===== src/rtl/mem_arbiter_pkg.sv =====
// rtl/mem_arbiter_pkg.sv - shared memory-bus types and arbiter constants
package mem_arbiter_pkg;

   localparam int arb_timeout = 64;

   typedef struct packed {
      logic        mem_valid;
      logic [31:0] mem_addr;
      logic [31:0] mem_wdata;
      logic [3:0]  mem_wstrb;
   } mem_in_type;

   typedef struct packed {
      logic        mem_ready;
      logic        mem_error;
      logic [31:0] mem_rdata;
   } mem_out_type;

   typedef enum logic {IDLE, WAIT} arb_state_type;
   typedef enum logic {IMEM, DMEM} arb_master_type;

endpackage


===== src/rtl/mem_arbiter.sv =====
// rtl/mem_arbiter.sv - two-master round-robin memory arbiter with response watchdog
module mem_arbiter
   import mem_arbiter_pkg::*;
#(
   parameter int timeout = arb_timeout
) (
   input  logic        reset,
   input  logic        clock,
   input  mem_in_type  imem_in,
   output mem_out_type imem_out,
   input  mem_in_type  dmem_in,
   output mem_out_type dmem_out,
   output mem_in_type  ram_in,
   input  mem_out_type ram_out
);

   localparam logic [15:0] timeout_m1 = 16'(timeout - 1);

   function automatic arb_master_type choose(input logic i_cand, input logic d_cand,
                                             input arb_master_type last);
      if (i_cand && d_cand) return (last == DMEM) ? IMEM : DMEM;
      else if (i_cand)      return IMEM;
      else                  return DMEM;
   endfunction

   arb_state_type  state, state_n;
   arb_master_type owner, last_grant, grant;
   logic           i_pend, d_pend, i_cand, d_cand, i_load, d_load;
   mem_in_type     i_req, d_req, i_sel, d_sel, grant_req;
   logic [15:0]    wait_cnt;
   logic           issue, done_ready, done_timeout, resp_en;
   mem_out_type    resp;

   // A pending entry takes precedence over a same-cycle pulse, which is then dropped.
   always_comb begin
      i_sel        = i_pend ? i_req : imem_in;
      d_sel        = d_pend ? d_req : dmem_in;
      i_cand       = i_pend | imem_in.mem_valid;
      d_cand       = d_pend | dmem_in.mem_valid;
      grant        = choose(i_cand, d_cand, last_grant);
      grant_req    = (grant == IMEM) ? i_sel : d_sel;
      state_n      = state;
      issue        = 1'b0;
      done_ready   = 1'b0;
      done_timeout = 1'b0;
      case (state)
         IDLE: begin
            if (i_cand || d_cand) begin
               issue   = 1'b1;
               state_n = WAIT;
            end
         end
         WAIT: begin
            if (ram_out.mem_ready) begin
               done_ready = 1'b1;
               state_n    = IDLE;
            end else if (wait_cnt == timeout_m1) begin
               done_timeout = 1'b1;
               state_n      = IDLE;
            end
         end
         default: state_n = IDLE;
      endcase
      resp_en = done_ready | done_timeout;
      resp    = '0;
      if (done_ready) begin
         resp = ram_out;
      end else if (done_timeout) begin
         resp.mem_ready = 1'b1;
         resp.mem_error = 1'b1;
      end
      i_load = imem_in.mem_valid && !i_pend && !(state == WAIT && owner == IMEM)
               && !(issue && grant == IMEM);
      d_load = dmem_in.mem_valid && !d_pend && !(state == WAIT && owner == DMEM)
               && !(issue && grant == DMEM);
   end

   always_ff @(posedge clock or negedge reset) begin
      if (!reset) begin
         state      <= IDLE;
         owner      <= IMEM;
         last_grant <= DMEM;
         i_pend     <= 1'b0;
         d_pend     <= 1'b0;
         i_req      <= '0;
         d_req      <= '0;
         wait_cnt   <= '0;
         ram_in     <= '0;
         imem_out   <= '0;
         dmem_out   <= '0;
      end else begin
         state    <= state_n;
         ram_in   <= issue ? grant_req : '0;
         imem_out <= (resp_en && owner == IMEM) ? resp : '0;
         dmem_out <= (resp_en && owner == DMEM) ? resp : '0;

         if (issue) begin
            owner      <= grant;
            last_grant <= grant;
            wait_cnt   <= '0;
         end else if (state == WAIT) begin
            wait_cnt <= wait_cnt + 16'd1;
         end

         if (issue && grant == IMEM) begin
            i_pend <= 1'b0;
         end else if (i_load) begin
            i_pend <= 1'b1;
            i_req  <= imem_in;
         end

         if (issue && grant == DMEM) begin
            d_pend <= 1'b0;
         end else if (d_load) begin
            d_pend <= 1'b1;
            d_req  <= dmem_in;
         end
      end
   end

endmodule


===== config.mk =====
export PLATFORM = ihp-sg13g2
export DESIGN_NAME = mem_arbiter
export DESIGN_NICKNAME = d
export VERILOG_FILES = /design/src/rtl/mem_arbiter_pkg.sv /design/src/rtl/mem_arbiter.sv
export SDC_FILE = /design/constraint.sdc
export NUM_CORES = 1
export LEC_CHECK = 0
export ABC_CLOCK_PERIOD_IN_PS = 1500
export BUFFER_PORTS_ARGS = -buffer_cell sg13g2_buf_2
export CAP_MARGIN = 20
export CORE_MARGIN = 17
export CORE_UTILIZATION = 35
export CTS_BUF_LIST = sg13g2_buf_8
export DETAILED_ROUTE_END_ITERATION = 12
export MAX_ROUTING_LAYER = Metal4
export PLACE_DENSITY = 0.58
export REMOVE_ABC_BUFFERS = 1
export SYNTH_ARGS = -nofsm -noshare
export SYNTH_HDL_FRONTEND = slang
export SYNTH_SLANG_ARGS = --single-unit

===== constraint.sdc =====
create_clock -name clock -period 1.5 [get_ports clock]
set_clock_uncertainty 0.15 [all_clocks]
set_input_delay 0.225 -clock clock [delete_from_list [all_inputs] [get_ports clock]]
set_output_delay 0.225 -clock clock [all_outputs]
set_load 0.01 [all_outputs]

===== ihp-sg13g2_excerpts/config.mk =====
# From ihp-sg13g2/config.mk (excerpt)
# The design's config.mk overrides what is set with ?=.
export DONT_USE_CELLS += \
sg13g2_lgcp_1 \
sg13g2_sighold \
sg13g2_slgcp_1 \
sg13g2_dfrbp_2
export IO_PLACER_V ?= Metal2
export IO_PLACER_H ?= Metal3
export CORE_MARGIN ?= 17.5
export PLACE_DENSITY ?= 0.65
export MIN_ROUTING_LAYER    ?= Metal2
export MAX_ROUTING_LAYER    ?= Metal5

===== ihp-sg13g2_excerpts/tech.lef =====
# From ihp-sg13g2/lef/sg13g2_tech.lef (excerpt)
LAYER Metal2
  TYPE ROUTING ;
  DIRECTION VERTICAL ;
  PITCH 0.48 ;
  WIDTH 0.20 ;
END Metal2
LAYER Metal3
  TYPE ROUTING ;
  DIRECTION HORIZONTAL ;
  PITCH 0.42 ;
  WIDTH 0.20 ;
END Metal3
LAYER Metal4
  TYPE ROUTING ;
  DIRECTION VERTICAL ;
  PITCH 0.48 ;
  WIDTH 0.20 ;
END Metal4
LAYER Metal5
  TYPE ROUTING ;
  DIRECTION HORIZONTAL ;
  PITCH 0.42 ;
  WIDTH 0.20 ;
END Metal5
# From ihp-sg13g2/lef/sg13g2_stdcell.lef (excerpt)
SITE CoreSite
  CLASS CORE ;
  SIZE 0.48 BY 3.78 ;
END CoreSite

===== ihp-sg13g2_excerpts/setRC.tcl =====
# From ihp-sg13g2/setRC.tcl (excerpt)
# kohm/um and pF/um, for estimates until the routed wires are extracted.
set_layer_rc -layer Metal2 -resistance 2.53519E-03 -capacitance 1.69121E-04
set_layer_rc -layer Metal3 -resistance 1.54329E-03 -capacitance 1.82832E-04
set_layer_rc -layer Metal4 -resistance 6.31424E-04 -capacitance 1.66454E-04
set_layer_rc -layer Metal5 -resistance 6.84051E-04 -capacitance 8.57431E-05
set_wire_rc -signal -resistance 2.07259E-03 -capacitance 1.73072E-04
set_wire_rc -clock -resistance 2.48603E-03 -capacitance 1.44812E-04

===== ihp-sg13g2_excerpts/cells.lib =====
/* Parts of the Liberty data used for synthesis and timing (excerpt, values as in the source).
   Cells: for some kinds of gate, the type with the most instances after synthesis. Some cells of
   the worst setup path after synthesis are included. Delay tables are given for some arcs of that
   path. Where several tables fit an arc's edges, the slowest sets its delay; tables that set no
   delay on this path are left out. The other tables are samples, cut to their first index points.
   Everything else is left out. */
/* ihp-sg13g2/lib/sg13g2_stdcell_typ_1p20V_25C.lib */
library (sg13g2_stdcell_typ_1p20V_25C) {
  delay_model : table_lookup;
  capacitive_load_unit (1,pf);
  leakage_power_unit : "1pW";
  time_unit : "1ns";
  voltage_unit : "1V";
  nom_temperature : 25;
  nom_voltage : 1.2;
  operating_conditions (sg13g2_stdcell_typ_1p20V_25C) {
    process : 1;
    temperature : 25;
    voltage : 1.2;
  }
  lu_table_template (TIMING_DELAY_7x7ds1) {
    variable_1 : input_net_transition;
    variable_2 : total_output_net_capacitance;
  }
  power_lut_template (passive_POWER_7x1ds1) {
    variable_1 : input_transition_time;
  }
  cell (sg13g2_a22oi_1) {
    area : 10.8486;
    cell_leakage_power : 138.865;
    pin (Y) {
      direction : "output";
      function : "!((A1*A2)+(B1*B2))";
    }
    pin (A1) {
      direction : "input";
      capacitance : 0.00310361;
    }
    pin (A2) {
      direction : "input";
      capacitance : 0.00309569;
    }
    pin (B1) {
      direction : "input";
      capacitance : 0.00303787;
    }
    pin (B2) {
      direction : "input";
      capacitance : 0.00301539;
    }
  }
  cell (sg13g2_and3_1) {
    area : 12.7008;
    pin (X) {
      direction : "output";
      function : "(A*B*C)";
      timing () {
        related_pin : "C";
        timing_sense : positive_unate;
        timing_type : combinational;
        cell_rise (TIMING_DELAY_7x7ds1) {
          index_1 ("0.0186, 0.0966, 0.174, 0.3294, 0.6408, 1.263, 2.5074");
          index_2 ("0.001, 0.0234, 0.039, 0.0648, 0.108, 0.18, 0.3");
          values ( \
            "0.102966, 0.178324, 0.22243, 0.294124, 0.413739, 0.612853, 0.944214", \
            "0.132, 0.208011, 0.252019, 0.323793, 0.443281, 0.642261, 0.973695", \
            "0.152779, 0.230248, 0.274508, 0.346346, 0.466001, 0.665074, 0.997022", \
            "0.18448, 0.264937, 0.309197, 0.381143, 0.500783, 0.699853, 1.03113", \
            "0.230182, 0.31692, 0.361601, 0.433694, 0.553215, 0.752401, 1.08406", \
            "0.288852, 0.39, 0.4359, 0.508476, 0.62829, 0.827051, 1.15799", \
            "0.366046, 0.489932, 0.541633, 0.617824, 0.73948, 0.938305, 1.27002" \
          );
        }
      }
    }
    pin (A) {
      direction : "input";
      capacitance : 0.00253572;
    }
    pin (B) {
      direction : "input";
      capacitance : 0.00251441;
    }
    pin (C) {
      direction : "input";
      capacitance : 0.00252248;
    }
  }
  cell (sg13g2_dfrbpq_1) {
    area : 48.9888;
    cell_leakage_power : 510.516;
    pin (Q) {
      direction : "output";
      function : "IQ";
      timing () {
        related_pin : "CLK";
        timing_sense : non_unate;
        timing_type : rising_edge;
        cell_fall (TIMING_DELAY_7x7ds1) {
          index_1 ("0.0186, 0.0966, 0.174, 0.3294, 0.6408, 1.263, 2.5074");
          index_2 ("0.001, 0.0234, 0.039, 0.0648, 0.108, 0.18, 0.3");
          values ( \
            "0.154285, 0.209118, 0.243731, 0.300859, 0.396453, 0.555453, 0.820278", \
            "0.191894, 0.246853, 0.281603, 0.338701, 0.434144, 0.593605, 0.857955", \
            "0.217177, 0.272107, 0.306819, 0.363899, 0.459339, 0.618299, 0.883161", \
            "0.253708, 0.308658, 0.343414, 0.400468, 0.495945, 0.654813, 0.919667", \
            "0.304544, 0.359502, 0.394272, 0.451322, 0.546755, 0.705678, 0.97054", \
            "0.373717, 0.428682, 0.463415, 0.520528, 0.615938, 0.774976, 1.03977", \
            "0.460282, 0.51517, 0.549932, 0.607023, 0.702482, 0.861511, 1.12629" \
          );
        }
      }
    }
    pin (CLK) {
      direction : "input";
      capacitance : 0.00276968;
      internal_power () {
        rise_power (passive_POWER_7x1ds1) {
          index_1 ("0.0186, 0.0966");
          values ( \
            "0.0110468, 0.0106605" \
          );
        }
      }
    }
    pin (D) {
      direction : "input";
      capacitance : 0.00141962;
    }
    pin (RESET_B) {
      direction : "input";
      capacitance : 0.00508666;
    }
    ff (IQ,IQN) {
      clear : "RESET_B'";
      clocked_on : "CLK";
      next_state : "D";
    }
  }
  cell (sg13g2_inv_1) {
    area : 5.4432;
    cell_leakage_power : 63.0032;
    pin (Y) {
      direction : "output";
      function : "!(A)";
    }
    pin (A) {
      direction : "input";
      capacitance : 0.00286745;
    }
  }
  cell (sg13g2_mux2_1) {
    area : 18.144;
    cell_leakage_power : 246.339;
    pin (X) {
      direction : "output";
      function : "(!S*A0)+(S*A1)";
      timing () {
        related_pin : "S";
        timing_sense : negative_unate;
        timing_type : combinational;
        when : "(A0 * !A1)";
        cell_fall (TIMING_DELAY_7x7ds1) {
          index_1 ("0.0186, 0.0966, 0.174, 0.3294, 0.6408, 1.263, 2.5074");
          index_2 ("0.001, 0.0234, 0.039, 0.0648, 0.108, 0.18, 0.3");
          values ( \
            "0.138607, 0.204684, 0.240811, 0.299048, 0.395457, 0.555442, 0.821987", \
            "0.171992, 0.237997, 0.274246, 0.332492, 0.428918, 0.58914, 0.855724", \
            "0.193266, 0.259153, 0.295551, 0.353757, 0.450214, 0.610351, 0.876965", \
            "0.223782, 0.289763, 0.326061, 0.384371, 0.480781, 0.640974, 0.90745", \
            "0.268417, 0.334422, 0.370815, 0.429111, 0.525507, 0.685743, 0.952196", \
            "0.330238, 0.396961, 0.433315, 0.491585, 0.588106, 0.748273, 1.01484", \
            "0.412935, 0.481315, 0.517845, 0.576458, 0.672935, 0.833431, 1.0999" \
          );
        }
      }
    }
    pin (A0) {
      direction : "input";
      capacitance : 0.00278055;
    }
    pin (A1) {
      direction : "input";
      capacitance : 0.00288461;
    }
    pin (S) {
      direction : "input";
      capacitance : 0.00505031;
    }
  }
}

The excerpt's cells in the synthesized netlist
Cells by type
  dfrbpq_1: number 296, area 14500.7 um2
  mux2_1: number 281, area 5098.5 um2
  inv_1: number 88, area 479.0 um2
  a22oi_1: number 73, area 791.9 um2
  and3_1: number 2, area 25.4 um2
  types not in the excerpt (25): number 197, area 1952.3 um2
  all cells: number 937, area 22847.8 um2

Worst setup path after synthesis, arc by arc
OpenSTA, ideal clock, no wires.
Launch
  kind: register to register
  launch clock arrival: 0.0000 ns
Arcs
  dfrbpq_1: pins CLK->Q, transitions rise->fall, slew at the input 0.0000 ns, output load 0.0112 pF, cell delay 0.1704 ns, output arrival 0.1704 ns
  buf_8: pins A->X, transitions fall->fall, slew at the input 0.0438 ns, output load 0.0278 pF, cell delay 0.0845 ns, output arrival 0.2549 ns
  o21ai_1: pins A1->Y, transitions fall->rise, slew at the input 0.0268 ns, output load 0.0026 pF, cell delay 0.0809 ns, output arrival 0.3358 ns
  and3_1: pins C->X, transitions rise->rise, slew at the input 0.0631 ns, output load 0.0039 pF, cell delay 0.1292 ns, output arrival 0.4650 ns
  buf_4: pins A->X, transitions rise->rise, slew at the input 0.0366 ns, output load 0.0218 pF, cell delay 0.0975 ns, output arrival 0.5625 ns
  or3_1: pins B->X, transitions rise->rise, slew at the input 0.0395 ns, output load 0.0039 pF, cell delay 0.0809 ns, output arrival 0.6434 ns
  buf_4: pins A->X, transitions rise->rise, slew at the input 0.0285 ns, output load 0.0280 pF, cell delay 0.0982 ns, output arrival 0.7417 ns
  buf_8: pins A->X, transitions rise->rise, slew at the input 0.0451 ns, output load 0.0546 pF, cell delay 0.0898 ns, output arrival 0.8315 ns
  buf_8: pins A->X, transitions rise->rise, slew at the input 0.0413 ns, output load 0.0490 pF, cell delay 0.0857 ns, output arrival 0.9172 ns
  mux2_1: pins S->X, transitions rise->fall, slew at the input 0.0385 ns, output load 0.0014 pF, cell delay 0.1484 ns, output arrival 1.0656 ns
End of the path
  arrival time: 1.0656 ns
  required time: 1.2283 ns
  setup slack: 0.1627 ns

==> flow_summary.json <==
{
  "outcome": "completed",
  "powerDensity_nw_per_um2": 902,
  "drv_slew": 0,
  "vias": 9051,
  "synth_area_leaders": "dfrbpq_1 63%, mux2_1 22%, a22oi_1 3.5%",
  "pre_cts_ws_ns": -0.0223,
  "grt_pass1_vias": 10178,
  "crit_family": "buffers and inverters",
  "min_path_cells": 3,
  "cp_cell_sequence": "or2_1, a221oi_1, buf_1, nor3_2, buf_8, buf_2, mux2_1",
  "grt_use_total_pct": 10.9,
  "max-slew-margin-rel_pct": 88.4,
  "routabilityCongestion": 0.675,
  "globalRoute.totalOverflow": 0,
  "worstRegToRegCells": 7,
  "grt.busiest_layer": "Metal2",
  "yosysWarningCount": 1,
  "place_inst": 1357,
  "taps": 0,
  "diodes": 0,
  "core_um2": 64600,
  "hold_viol_final": 0,
  "critPathMaxStageDelay_ns": 0.23,
  "pin_count": 311,
  "worstSetupPathType": "flip-flop to flip-flop",
  "fin_area_um2": 30600,
  "wl_per_cell_um": 32.3,
  "clk_pin_slew_ns": 0.03,
  "fp-row-count": 67,
  "path_depth": 7,
  "yosysTopAreaCell": "dfrbpq_1",
  "finalSetupTns_ns": 0,
  "worst_slack_ns": 0.0706,
  "areaGrowthSynthToFinish_pct": 33.9,
  "instances_no_fill": 1577,
  "dieWidth_um": 290,
  "routed_wl_um": 50900,
  "finalSetupViolations": 0,
  "clockRootBuffer": "buf_8",
  "cts_buffers": 46,
  "clock-sinks": 296,
  "cp_max_fo": 7,
  "peakVddDrop_uv": 17100,
  "critical-path-slowest-cell": "dfrbpq_1",
  "worst_slew_pin_slew_ns": 0.290,
  "final_nets": 1750,
  "p_leak_nw": 2370,
  "critPathBufInv": 3,
  "rr_startpoint": "i_pend",
  "timing.critical_path.required_ns": 1.51,
  "synth_area_um2": 22900,
  "grt_use_metal3_pct": 12.0,
  "dp_hpwl_um": 38700,
  "fmax_mhz": 700,
  "drt-pass1-iter-count": 6,
  "antenna_found_initial": 0,
  "portBuffers": 310,
  "ant_nets": 0,
  "grt_pass1_wl_um": 76600,
  "clock_latency_ns": 0.29,
  "crit_path_start_kind": "flip-flop",
  "fanout_violations": 0,
  "die-area_um2": 83800,
  "cts_max_path_buffers": 3,
  "drc": 0,
  "use_metal2_pct": 20.1,
  "crit_start": "i_pend",
  "die_h_um": 290,
  "cp_data_arrival_time_ns": 1.44,
  "grt_max_degree": 9,
  "placed_area_um2": 26600,
  "ys_ff_latch": 296,
  "cap_violations": 0,
  "vias_per_cell": 5.74,
  "tritoncts": "built",
  "min-delay-start": "imem_in[68]",
  "syn_avg_cell_area_um2": 24.4,
  "drt_iter0_drc": 472,
  "grt_util_metal4_pct": 0.209,
  "cp-end-kind": "flip-flop",
  "synth_top_cell_area_share_pct": 63.5,
  "fin_crit_ns": 1.43,
  "htreeDepth": 3,
  "hold_class": "primary input to flip-flop",
  "netlist_instances": 937,
  "finalCritPeriodShare_pct": 95.3,
  "synth_cell_types": 30,
  "ys_seq_area_share_pct": 63.5,
  "drive_above_1_share_pct": 26.8,
  "initial_core_util_pct": 35.4
}
## timing repair
item,in CTS,in global routing
hold buffers,169,1
endpoints found under the setup margin,0,15
setup buffers,0,1
resized for setup,0,4
endpoints found under the hold margin,201,1
## cell usage in the layout, fill, tap and decap left out, types with 2 or more instances in the layout
cell and instances:
a21o_1 3, a21oi_1 6, a22oi_1 73, and2_1 65, and3_1 2, buf_1 111, buf_2 343, buf_4 10
buf_8 67, dfrbpq_1 296, dlygate4sd3_1 170, inv_1 88, mux2_1 281, nand2_1 10, nand2b_1 3, nand3_1 7
nand4_1 3, nor2_1 13, nor3_1 3, nor4_1 3, o21ai_1 5, or2_1 4, xnor2_1 4
## through the flow
stage | util [%] | total power, W | hold WS [ns]
2_1_floorplan | - | 0.0208 | 0.111
3_3_place_gp | 41.2 | 0.0231 | 0.126
3_5_place_dp | 41.3 | 0.0231 | 0.130
4_1_cts | 47.3 | 0.0278 | 0.0104
5_1_grt | 47.4 | 0.0289 | 0.00493
6_report | 47.4 | 0.0276 | 0.0399
## layer usage
metal | up-vias | wire, µm
Metal1 | 4744 | -
Metal2 | 4202 | 28000
Metal3 | 105 | 21700
Metal4 | 0 | 1190
Metal5 | - | 0
## cell families (layout without fill, tap and decap cells)
kind of cell | Yosys count | in the layout | share of synthesized area [%]
AO/OA/AOI/OAI | 88 | 88 | 4.13
XOR/XNOR | 5 | 5 | 0.318
buffers and inverters | 149 | 789 | 5.03
flip-flops | 296 | 296 | 63.5
multiplexers | 281 | 281 | 22.3
AND/OR/NAND/NOR | 118 | 118 | 4.73
## synthesized netlist by cell type
cell type,count
dfrbpq_1,296
mux2_1,281
inv_1,88
a22oi_1,73
and2_1,65
buf_1,39
nor2_1,13
buf_4,12
nand2_1,10
nand3_1,7
a21oi_1,6
buf_8,6
o21ai_1,5
or2_1,4
xnor2_1,4
a21o_1,3
buf_2,3
nand2b_1,3
nand4_1,3
nor3_1,3
nor4_1,3
and3_1,2
a221oi_1,1
and4_1,1
buf_16,1
nor3_2,1
nor4_2,1
or3_1,1
or4_1,1
xor2_1,1
## sequential cells by signal, indices dropped and copies added (netlist names), 16 cells and up
register  count
i_req        69
d_req        69
wait_cnt     16
ram_in       69
dmem_out     34
imem_out     34
## worst min-delay path: stages
cell and delay [ns]:
buf_2 0.08, nand2_1 0.06, a21oi_1 0.07
## final timing paths
check | to | slack [ns]
worst max-delay path | d_req[60] | 0.07
worst min-delay path | i_pend | 0.04
worst max register to register | d_req[60] | 0.07
worst min register to register | i_req[68] | 0.14
max in group asynchronous | dmem_out[0] | 0.57
min in group asynchronous | i_req[37] | 0.19
## cell type report
class / instances / area, µm²
Clock buffer: 49 / 1160
Fill cell: 3598 / 34000
Inverter: 88 / 479
Multi-Input combinational cell: 492 / 7200
Sequential cell: 296 / 14500
Timing Repair Buffer: 652 / 7260
## power breakdown
group / total, W / internal [W] / switching [W]
registers: 0.0154 / 0.0146 / 0.000806
clock network: 0.00435 / 0.00241 / 0.00194
logic: 0.00786 / 0.00462 / 0.00324
No activity file was read; power rests on OpenSTA's default activity.
